`config.mk`:
```
export PLATFORM = ihp-sg13g2
export DESIGN_NAME = k_counter_filter
export DESIGN_NICKNAME = d
export VERILOG_FILES = /design/src/rtl/dpll_pkg.sv /design/src/rtl/kfilt_holdoff_timer.sv /design/src/rtl/k_counter_filter.sv
export SDC_FILE = /design/constraint.sdc
export NUM_CORES = 1
export LEC_CHECK = 0
export BUFFER_PORTS_ARGS = -buffer_cell sg13g2_buf_1
export CORE_AREA = 17 17 80 83
export CTS_BUF_LIST = sg13g2_buf_4 sg13g2_buf_8 sg13g2_buf_16
export DETAILED_ROUTE_END_ITERATION = 12
export DIE_AREA = 0 0 97 100
export GPL_TIMING_DRIVEN = 0
export PLACE_DENSITY = 0.71
export SYNTH_ARGS = -nofsm -noshare
export SYNTH_HDL_FRONTEND = slang
export SYNTH_SLANG_ARGS = --single-unit
```
`constraint.sdc`:
```
create_clock -name clk -period 2.49 [get_ports clk]
set_input_delay 0 -clock clk [delete_from_list [all_inputs] [get_ports clk]]
set_output_delay 0 -clock clk [all_outputs]
set_load 0.02 [all_outputs]
```
`src/rtl/dpll_pkg.sv`:
```
// rtl/dpll_pkg.sv - shared DPLL defaults and step-direction encoding
package dpll_pkg;

  localparam int K_WIDTH_DEF = 4;
  localparam int HOLDOFF_DEF = 3;
  localparam int STATS_W     = 16;

  typedef enum logic {
    STEP_UP = 1'b0,
    STEP_DN = 1'b1
  } step_dir_e;

endpackage

```
`src/rtl/kfilt_holdoff_timer.sv`:
```
// rtl/kfilt_holdoff_timer.sv - holdoff countdown that paces loop-filter pulses
module kfilt_holdoff_timer #(
  parameter int HOLDOFF = 3
) (
  input  logic clk,
  input  logic reset,
  input  logic load_i,
  output logic hold_o,
  output logic busy_o
);

  localparam int TW = $clog2(HOLDOFF + 1);

  logic [TW-1:0] tmr_q, tmr_d;
  logic          busy_q;

  always_comb begin
    tmr_d = tmr_q;
    if (load_i) begin
      tmr_d = TW'(HOLDOFF);
    end else if (tmr_q != '0) begin
      tmr_d = tmr_q - TW'(1);
    end
  end

  always_ff @(posedge clk) begin
    if (reset) begin
      tmr_q  <= '0;
      busy_q <= 1'b0;
    end else begin
      tmr_q  <= tmr_d;
      busy_q <= (tmr_q != '0);
    end
  end

  // hold_o leads busy_o by one cycle: a decision made while hold_o is low lands
  // its pulse on the first cycle after busy has dropped.
  assign hold_o = (tmr_q != '0);
  assign busy_o = busy_q;

endmodule

```
`src/rtl/k_counter_filter.sv`:
```
// rtl/k_counter_filter.sv - DPLL K-counter loop filter; KFILT_STATS_EN adds pulse totals
module k_counter_filter
  import dpll_pkg::*;
#(
  parameter int K_WIDTH = K_WIDTH_DEF,
  parameter int HOLDOFF = HOLDOFF_DEF
) (
  input  logic                         clk,
  input  logic                         reset,
  input  logic                         en,
  input  logic                         dn_up,
  input  logic [$clog2(K_WIDTH+1)-1:0] k_sel,
  output logic                         inc,
  output logic                         dec,
  output logic                         busy,
  output logic signed [K_WIDTH:0]      cnt
`ifdef KFILT_STATS_EN
  ,
  output logic [STATS_W-1:0]           inc_total,
  output logic [STATS_W-1:0]           dec_total
`endif
);

  localparam int CW  = K_WIDTH + 1;
  localparam int KSW = $clog2(K_WIDTH + 1);

  logic signed [CW-1:0] cnt_q, cnt_d, lim, neg_lim;
  logic                 inc_q, inc_d, dec_q, dec_d;
  logic                 hold;
  logic [KSW-1:0]       k_eff;

  always_comb begin
    k_eff = k_sel;
    if (k_sel == '0) begin
      k_eff = KSW'(1);
    end else if (k_sel > KSW'(K_WIDTH)) begin
      k_eff = KSW'(K_WIDTH);
    end
  end

  assign lim     = $signed((CW'(1) << k_eff) - CW'(1));
  assign neg_lim = -lim;

  // A threshold shrink clamps first and swallows that cycle's step, so the
  // clamp itself can never produce a pulse.
  always_comb begin
    cnt_d = cnt_q;
    inc_d = 1'b0;
    dec_d = 1'b0;
    if (cnt_q > lim) begin
      cnt_d = lim;
    end else if (cnt_q < neg_lim) begin
      cnt_d = neg_lim;
    end else if (en) begin
      if (step_dir_e'(dn_up) == STEP_UP) begin
        if (cnt_q != lim) begin
          cnt_d = cnt_q + CW'(1);
        end else if (!hold) begin
          inc_d = 1'b1;
          cnt_d = '0;
        end
      end else begin
        if (cnt_q != neg_lim) begin
          cnt_d = cnt_q - CW'(1);
        end else if (!hold) begin
          dec_d = 1'b1;
          cnt_d = '0;
        end
      end
    end
  end

  always_ff @(posedge clk) begin
    if (reset) begin
      cnt_q <= '0;
      inc_q <= 1'b0;
      dec_q <= 1'b0;
    end else begin
      cnt_q <= cnt_d;
      inc_q <= inc_d;
      dec_q <= dec_d;
    end
  end

  kfilt_holdoff_timer #(
    .HOLDOFF(HOLDOFF)
  ) u_holdoff (
    .clk   (clk),
    .reset (reset),
    .load_i(inc_d | dec_d),
    .hold_o(hold),
    .busy_o(busy)
  );

  assign inc = inc_q;
  assign dec = dec_q;
  assign cnt = cnt_q;

`ifdef KFILT_STATS_EN
  logic [STATS_W-1:0] inc_total_q, dec_total_q;

  always_ff @(posedge clk) begin
    if (reset) begin
      inc_total_q <= '0;
      dec_total_q <= '0;
    end else begin
      if (inc_d && inc_total_q != '1) inc_total_q <= inc_total_q + STATS_W'(1);
      if (dec_d && dec_total_q != '1) dec_total_q <= dec_total_q + STATS_W'(1);
    end
  end

  assign inc_total = inc_total_q;
  assign dec_total = dec_total_q;
`endif

endmodule

```
; ---- After elaboration in Yosys (flattened, before gate mapping)
; Cells that the tools add are included.
[totals]
ff_bits = 10
latch_bits = 0
mem_bits_rw = 0
rom_bits = 0
inputBits = 7
out_inout_bits = 8
wordCells = 43
memories = 0
[op_classes]
add_sub_neg = 5
n_mul = 0
div = 0
n_lt_le_gt_ge = 3
n_eq_ne = 2
n_shift = 1
muxes = 22
bitwise = 1
reduce_logical = 4
[ops]
columns = operator, count
row1 = 2-to-1 mux 5 bit, 7
row2 = 2-to-1 mux 1 bit, 11
row3 = inequality test 5 bit, 2
row4 = subtractor 5 x 2 -> 5 bit (second input constant), 2
row5 = 2-to-1 mux 3 bit, 2
row6 = adder 5 x 2 -> 5 bit (second input constant), 1
row7 = greater-than comparator 5 bit, 1
row8 = less-than comparator 5 bit, 1
row9 = negator 5 bit, 1
row10 = left shift 1 x 3 -> 5 bit (first input constant), 1
row11 = 2-to-1 mux 2 bit, 2
row12 = nonzero test 2 bit, 2
row13 = greater-than comparator 3 bit (second input constant), 1
row14 = logical NOT 3 bit, 1
row15 = nonzero test 3 bit, 1
row16 = subtractor 2 x 1 -> 2 bit (second input constant), 1
row17 = OR 1 bit, 1

; ---- Logic depth before layout (Yosys ltp)
; Gate-level depths: netlist (run 1).
[logic_depth]
depth_word = 14
depth_mapped = 8
depth_no_buf = 6

; ---- Modules after synthesis
; Synthesis (run 1) repeated with hierarchy kept, for this count alone.
[unflattened]
cells_unflattened = 150
hier_area_um2 = 1863.3
[modules_own_cells]
columns = module, instances, cells_each, area_per_inst_um2, seq_area_each_um2
row1 = k_counter_filter, 1, 139, 1651.0, 342.9
row2 = kfilt_holdoff_timer, 1, 11, 212.3, 147.0

; ---- Least setup slack after synthesis (run 1)
; OpenSTA, ideal clock, no wires.
[synth_timing]
path_kind = flip-flop to flip-flop
from = register cnt_q[1], in the netlist cnt[1]
to = register cnt_q[0], in the netlist cnt[0]
setup_time_ns = 0.117
arrival_ns = 1.089
required_time_ns = 2.373
setup_slack_ns = 1.284
stages_incl_launch_ff = 8
path_buffers = 1
synth_period_minus_slack_ns = 1.206
path_cell_list = dfrbpq_1 > buf_8 > a21oi_1 > or4_1 > a22oi_1 > and2_2 > nand4_1 > and2_1
[synth_via]
elab_chain_cells = 6
word_cells_on_any_way = 11
classes_between = order compare: 2 / eq/ne: 2 / mux: 6 / reduce/logical: 1
[synth_rtl]
columns = item, line
row1 = from (decl), k_counter_filter.sv:27  ; logic signed [CW-1:0] cnt_q, cnt_d, lim, neg_lim;
row2 = from (signal assigned), k_counter_filter.sv:79  ; cnt_q <= cnt_d;
row3 = inequality test 5 bit (on tied branches), "k_counter_filter.sv:56, k_counter_filter.sv:63"
row4 = 2-to-1 mux 5 bit (on tied branches), "k_counter_filter.sv:56, k_counter_filter.sv:63"
row5 = 2-to-1 mux 5 bit, k_counter_filter.sv:55  ; if (step_dir_e'(dn_up) == STEP_UP) begin
row6 = 2-to-1 mux 5 bit, k_counter_filter.sv:54  ; end else if (en) begin
row7 = 2-to-1 mux 5 bit, k_counter_filter.sv:52  ; end else if (cnt_q < neg_lim) begin
row8 = 2-to-1 mux 5 bit, k_counter_filter.sv:50  ; if (cnt_q > lim) begin
; Parallel ways exist; a longest one is shown, timed or not. The select of a mux whose other input is x is not followed.
; A chain may end at the register's enable or synchronous reset.

; ---- Worst setup path after layout (run 1)
[layout_timing]
from = register cnt_q[2], in the netlist cnt[2]
to = register cnt_q[2], in the netlist cnt[2]
[layout_via]
elab_chain_cells = 6
word_cells_on_any_way = 14
classes_between = add/sub: 2 / order compare: 2 / eq/ne: 2 / mux: 7 / reduce/logical: 1
[layout_rtl]
columns = item, line
row1 = "adder 5 x 2 -> 5 bit, or another cell as far along", k_counter_filter.sv:57  ; cnt_d = cnt_q + CW'(1);
row2 = 2-to-1 mux 5 bit (on tied branches), "k_counter_filter.sv:56, k_counter_filter.sv:63"
row3 = 2-to-1 mux 5 bit, k_counter_filter.sv:55
row4 = 2-to-1 mux 5 bit, k_counter_filter.sv:54
row5 = 2-to-1 mux 5 bit, k_counter_filter.sv:52
row6 = 2-to-1 mux 5 bit, k_counter_filter.sv:50
; Parallel ways exist; a longest one is shown, timed or not. The select of a mux whose other input is x is not followed.

==> results of run 1 <==
==> per-layer routing <==
layer   vias up  share of wire [%]  GRT usage, %
Metal4        0                5.2             0
Metal2      468                 54          16.5
Metal3       35                 41          7.79
Metal5        -                  0             0
Metal1      538                  -             -
==> synthesized netlist by cell type <==
cell type,number,area [sq um]
a21o_1,4,50.8
a21oi_1,9,81.6
a21oi_2,1,14.5
a221oi_1,6,87.1
a22oi_1,4,43.4
and2_1,5,45.4
and2_2,1,10.9
and3_1,1,12.7
buf_1,1,7.26
buf_2,2,18.1
buf_4,1,14.5
buf_8,3,70.8
dfrbpq_1,10,490
inv_1,5,27.2
mux2_1,1,18.1
nand2_1,8,58.1
nand2b_1,4,36.3
nand3_1,8,72.6
nand3b_1,1,12.7
nand4_1,1,10.9
nor2_1,11,79.8
nor2b_1,9,81.6
nor3_1,6,54.4
nor3_2,1,16.3
nor4_1,1,10.9
o21ai_1,17,154
or2_1,4,36.3
or3_1,2,25.4
or4_1,1,14.5
tiehi,1,7.26
xnor2_1,4,58.1
==> power breakdown <==
group | internal [mW] | total, mW | switching [mW]
combinational | 0.0798 | 0.190 | 0.111
clock | 0.0442 | 0.0780 | 0.0338
sequential | 0.235 | 0.246 | 0.0108
total | 0.359 | 0.515 | 0.155
==> cells by family (layout without fill, tap and decap cells) <==
family	after synthesis	in the layout	synth area share, %
xor+xnor	4	4	3.37
simple gates	64	64	33.6
mux	1	1	1.05
compound gates	41	41	25.1
buf+inv	12	36	8.01
other cells	1	10	0.422
flops	10	10	28.5
==> worst max path at each step <==
stage                           to                 from
2_1_floorplan  cnt[0]$_SDFFE_PP0P_  cnt[1]$_SDFFE_PP0P_
3_3_place_gp   cnt[2]$_SDFFE_PP0P_  cnt[2]$_SDFFE_PP0P_
3_5_place_dp   cnt[2]$_SDFFE_PP0P_  cnt[2]$_SDFFE_PP0P_
4_1_cts        cnt[2]$_SDFFE_PP0P_  cnt[2]$_SDFFE_PP0P_
5_1_grt        cnt[2]$_SDFFE_PP0P_  cnt[2]$_SDFFE_PP0P_
6_report       cnt[2]$_SDFFE_PP0P_  cnt[2]$_SDFFE_PP0P_
==> sequential cells by signal, summed over array words and instances (netlist names) <==
signal            cells
inc                   1
cnt                   5
u_holdoff.busy_o      1
u_holdoff.tmr_q       2
dec                   1
==> stage by stage <==
| stage | power, mW | instance area, sq um | util, % | worst slack, ps |
|---|---|---|---|---|
| after floorplan | 0.386 | 1790 | - | 1280 |
| after global placement | 0.424 | 1880 | 49.9 | 1150 |
| after global routing | 0.545 | 1980 | 52.5 | 771 |
| after detailed placement | 0.435 | 1940 | 51.4 | 991 |
| final | 0.515 | 1980 | 52.5 | 968 |
| after CTS | 0.515 | 1980 | 52.5 | 981 |
==> placed cells by master (no fill, tap or decap), drive strengths merged <==
cell type,netlist,final
buf,7,31
o21ai,17,17
nor2,11,11
dfrbpq,10,10
tiehi,1,10
a21oi,10,10
nor2b,9,9
nand3,8,8
nand2,8,8
nor3,7,7
a221oi,6,6
and2,6,6
inv,5,5
a22oi,4,4
xnor2,4,4
nand2b,4,4
or2,4,4
a21o,4,4
or3,2,2
or4,1,1
and3,1,1
nor4,1,1
mux2,1,1
nand4,1,1
nand3b,1,1
==> cell type report <==
class / instances / area share [%]
Tie cell: 10 / 3.66
Clock buffer: 3 / 2.20
Inverter: 5 / 1.37
Timing Repair Buffer: 21 / 7.69
Multi-Input combinational cell: 110 / 54.8
Sequential cell: 10 / 24.7
Buffer: 7 / 5.58
==> worst register-to-register path, delay by kind of cell, from the launching register on <==
kind	cells	stage delay, ps
buffers and inverters	2	280
AOI/OAI and AO/OA	4	560
DFF	1	240
and+or+nand+nor	2	290
==> flow_summary.json, run 1 <==
{
  "numPortBuffers": 13,
  "p_per_area_nw_per_um2": 260,
  "finalCritPeriodShare_pct": 61.1,
  "firstDrtPassIters": 4,
  "holdPathEnd": "u_holdoff.busy_o$_SDFF_PP0_",
  "cts_root_buf": "buf_4",
  "die_h_um": 100,
  "drive_gt1_share_pct": 7.23,
  "critical_path_arrival_ps": 1550,
  "postCtsHoldBufs": 0,
  "reg2reg_depth": 8,
  "dp_hpwl_mm": 2.99,
  "drt-total-wl_mm": 3.73,
  "cts_setup_buffers": 0,
  "cpPeakStageDelay_ps": 280,
  "clockBufferDepth": 2,
  "cts_resized": 0,
  "fillers": 234,
  "min_from": "reset",
  "drc": 0,
  "worst_pin_slew_ps": 289,
  "drt_iter0_drc": 184,
  "path_max_fanout": 8,
  "status": "finished, final reports clean",
  "finClkSkew_ps": 4.41,
  "fin_crit_ps": 1520,
  "vias": 1041,
  "setup_tns_ps": 0,
  "holdWs_ps": 53.5,
  "wl_metal3_mm": 1.54,
  "antenna_found_initial": 0,
  "mappedNetlistArea_sq_um": 1720,
  "critPathCaptureType": "flop",
  "nNetsFinal": 175,
  "whs_path_depth": 2,
  "syn_to_final_growth_pct": 15.2,
  "overflow": 0,
  "numCtsBuffers": 3,
  "place_inst": 163,
  "grt_pass1_vias": 1021,
  "power_leakage_nw": 119,
  "grt_usage_pct": 5.73,
  "seqCellArea_sq_um": 490,
  "r2r_end": "cnt[2]$_SDFFE_PP0P_",
  "r2r-start": "cnt[2]$_SDFFE_PP0P_",
  "synth_warnings": 1,
  "rsz0062_at_grt": "no",
  "maxClockFrequency_mhz": 657,
  "crit_required_ps": 2520,
  "gp_congestion": 0.451,
  "initial_core_util_pct": 45.6,
  "grt_max_degree": 9,
  "cts_tree": "done",
  "yosys.cell_types.count": 31,
  "crit_slowest_cell": "a221oi_1",
  "slew_headroom_pct": 88.5,
  "die_w_um": 97,
  "path_cells": "buf_2 > buf_1 > nor2b_1 > a22oi_1 > a221oi_1 > nor2b_1 > a21oi_1 > a221oi_1",
  "grt_pass1_wl_mm": 6.15,
  "io_pins": 15,
  "insertion_delay_ps": 170,
  "hp-class": "in2reg",
  "synth_area_per_cell_sq_um": 12.9,
  "slew_violations": 0,
  "cap_violations": 0,
  "viasPerCell": 6.27,
  "path_depth": 8,
  "wire_per_inst_um": 22.5,
  "multi_input_area_sq_um": 1090,
  "vdd_ir_drop_max_mv": 1.25,
  "clkSlewWorstSetupHoldPaths_ps": 40,
  "r2r_slack_ps": 970,
  "finalSetupViolCount": 0,
  "clkSinkCount": 10,
  "wl_metal2_mm": 2.00,
  "critPathLaunchType": "flop",
  "design.core.area_sq_um": 3770,
  "final-instance-count-excl-fill": 166,
  "num_rows": 16,
  "n_tap_cell": 0,
  "drv_fanout": 0,
  "path_class": "reg2reg",
  "ys_seq_area_share_pct": 28.5,
  "ys_ff_latch": 10,
  "detail-route-antenna-nets": 0,
  "critical-path-top-delay-family": "compound AO/OA/AOI/OAI gates",
  "htreeDepth": 1,
  "path_buf_inv": 2,
  "die-area_sq_um": 9700,
  "metal4_length_um": 194,
  "diodes": 0,
  "finalHoldViolations": 0,
  "syn_inst": 133
}
(Power assumes the default switching activity.)
==> run 2: changes to the inputs <==
- PLACE_DENSITY: 0.71 -> 0.73
- clock period: 2.49 -> 1.4 ns (I/O delays scaled with it)
==> run 2 against run 1 <==
Core utilization increased by 3.8 points. Die area unchanged. Count of clock-buffer cells in the layout unchanged. Wire length increased by 9.6%. Sequential power increased by 80%. Worst hold slack got worse by 1.1 ps. Largest cell class unchanged. Highest routed layer unchanged.
==> flow_summary.json, run 2 (synthesis results as in run 1) <==
{
  "setup_tns_ps": 0,
  "antenna_found_initial": 0,
  "worst_pin_slew_ps": 256,
  "place_inst": 163,
  "fin_crit_ps": 1340,
  "num_rows": 16,
  "dp_hpwl_mm": 3.06,
  "initial_core_util_pct": 45.6,
  "wire_per_inst_um": 23.2,
  "firstDrtPassIters": 4,
  "hp-class": "in2reg",
  "finalSetupViolCount": 0,
  "numCtsBuffers": 3,
  "final-instance-count-excl-fill": 176,
  "critPathLaunchType": "flop",
  "path_class": "reg2reg",
  "final_common_cell": "buf_1",
  "rsz0062_at_grt": "yes",
  "htreeDepth": 1,
  "die_w_um": 97,
  "cpPeakStageDelay_ps": 200,
  "largest_reg_flops": 5,
  "finalHoldViolations": 0,
  "maxClockFrequency_mhz": 744,
  "diodes": 0,
  "grt_usage_pct": 5.96,
  "path_max_fanout": 8,
  "overflow": 0,
  "critical_path_arrival_ps": 1360,
  "final_cell_mix": "buf_1 (27), o21ai_1 (17), nor2_1 (11), tiehi (10), a21oi_1 (9)",
  "die-area_sq_um": 9700,
  "n_tap_cell": 0,
  "clkSinkCount": 10,
  "crit_required_ps": 1420,
  "finalCritPeriodShare_pct": 96.0,
  "grt_max_degree": 9,
  "io_pins": 15,
  "cap_violations": 0,
  "nNetsFinal": 185,
  "multi_input_area_sq_um": 1110,
  "crit_slowest_cell": "dfrbpq_2",
  "status": "finished, final reports clean",
  "dpl-instance-area_sq_um": 1940,
  "design.core.area_sq_um": 3770,
  "die_h_um": 100,
  "drt_iter0_drc": 173,
  "finClkSkew_ps": 1.19,
  "detail-route-antenna-nets": 0,
  "p_per_area_nw_per_um2": 458,
  "path_buf_inv": 3,
  "seqCellArea_sq_um": 497,
  "cts_tree": "done",
  "drv_fanout": 0,
  "clockBufferDepth": 2,
  "grt_pass1_wl_mm": 6.39,
  "numPortBuffers": 13,
  "syn_to_final_growth_pct": 23.6,
  "critical-path-top-delay-family": "compound AO/OA/AOI/OAI gates",
  "slew_headroom_pct": 89.8,
  "grt_pass1_vias": 1074,
  "fillers": 208,
  "clkSlewWorstSetupHoldPaths_ps": 40,
  "vdd_ir_drop_max_mv": 4.62,
  "gp_congestion": 0.451,
  "vias": 1172,
  "slew_violations": 0,
  "stdcell_area_sq_um": 2130,
  "power_leakage_nw": 116,
  "viasPerCell": 6.66,
  "drt-total-wl_mm": 4.09,
  "path_cells": "buf_2 > buf_2 > a22oi_1 > buf_1 > or2_1 > nand3b_1 > a21o_1 > a221oi_1",
  "critPathMostFrequentCell": "buf_2",
  "drc": 0,
  "drive_gt1_share_pct": 14.2,
  "cts_root_buf": "buf_4",
  "insertion_delay_ps": 160,
  "critPathCaptureType": "flop"
}
run 2: cell count changes in the layout (fill, tap and decap cells not counted), sizes merged:
cell	before	now
buf	31	41
run 2: per-layer routing:
layer | vias to the layer above | global-route usage, % | routed length, um
Metal5 | - | 0 | 0
Metal4 | 0 | 0.586 | 383
Metal2 | 534 | 16.5 | 2090
Metal1 | 560 | - | -
Metal3 | 78 | 8.13 | 1620
run 2: power by group:
group / internal, mW / switching (mW)
sequential: 0.424 / 0.0185
combinational: 0.175 / 0.222
clock: 0.0784 / 0.0565
total: 0.677 / 0.297
run 2: path summary, 6_finish.rpt:
| check | depth (start not counted) | from | endpoint | slack, ps |
|---|---|---|---|---|
| setup / recovery | 8 | cnt[3]$_SDFFE_PP0P_ | cnt[3]$_SDFFE_PP0P_ | 60 |
| hold reg to reg | 1 | u_holdoff.tmr_q[0]$_SDFFE_PP0P_ | u_holdoff.tmr_q[0]$_SDFFE_PP0P_ | 290 |
| hold / removal | 2 | reset | u_holdoff.tmr_q[0]$_SDFFE_PP0P_ | 50 |
| setup reg to reg | 8 | cnt[3]$_SDFFE_PP0P_ | cnt[3]$_SDFFE_PP0P_ | 60 |
run 2: timing repair:
| item | in CTS | in global routing |
|---|---|---|
| setup buffers | 4 | 6 |
| gates resized for setup | 2 | 14 |
| setup endpoints to repair | 7 | 7 |
| hold buffers | 0 | 0 |
| gates cloned | 0 | 0 |
| pin swaps | 4 | 9 |
run 2: final cells by class:
cell class | instances | share of cell area [%]
Buffer | 7 | 5.20
Clock buffer | 3 | 2.05
Inverter | 5 | 1.28
Multi-Input combinational cell | 110 | 52.3
Sequential cell | 10 | 23.4
Tie cell | 10 | 3.41
Timing Repair Buffer | 31 | 12.4
run 2: stage by stage:
step | util [%] | hold slack (ps) | power, mW | setup WS (ps)
6_report | 56.4 | 52.4 | 0.974 | 55.7
5_1_grt | 56.4 | 55.2 | 1.03 | -84.6
4_1_cts | 53.5 | 43.6 | 0.922 | -4.50
3_5_place_dp | 51.4 | 222 | 0.776 | -131
3_3_place_gp | 49.9 | 220 | 0.755 | 55.9
2_1_floorplan | - | 55.9 | 0.687 | 194
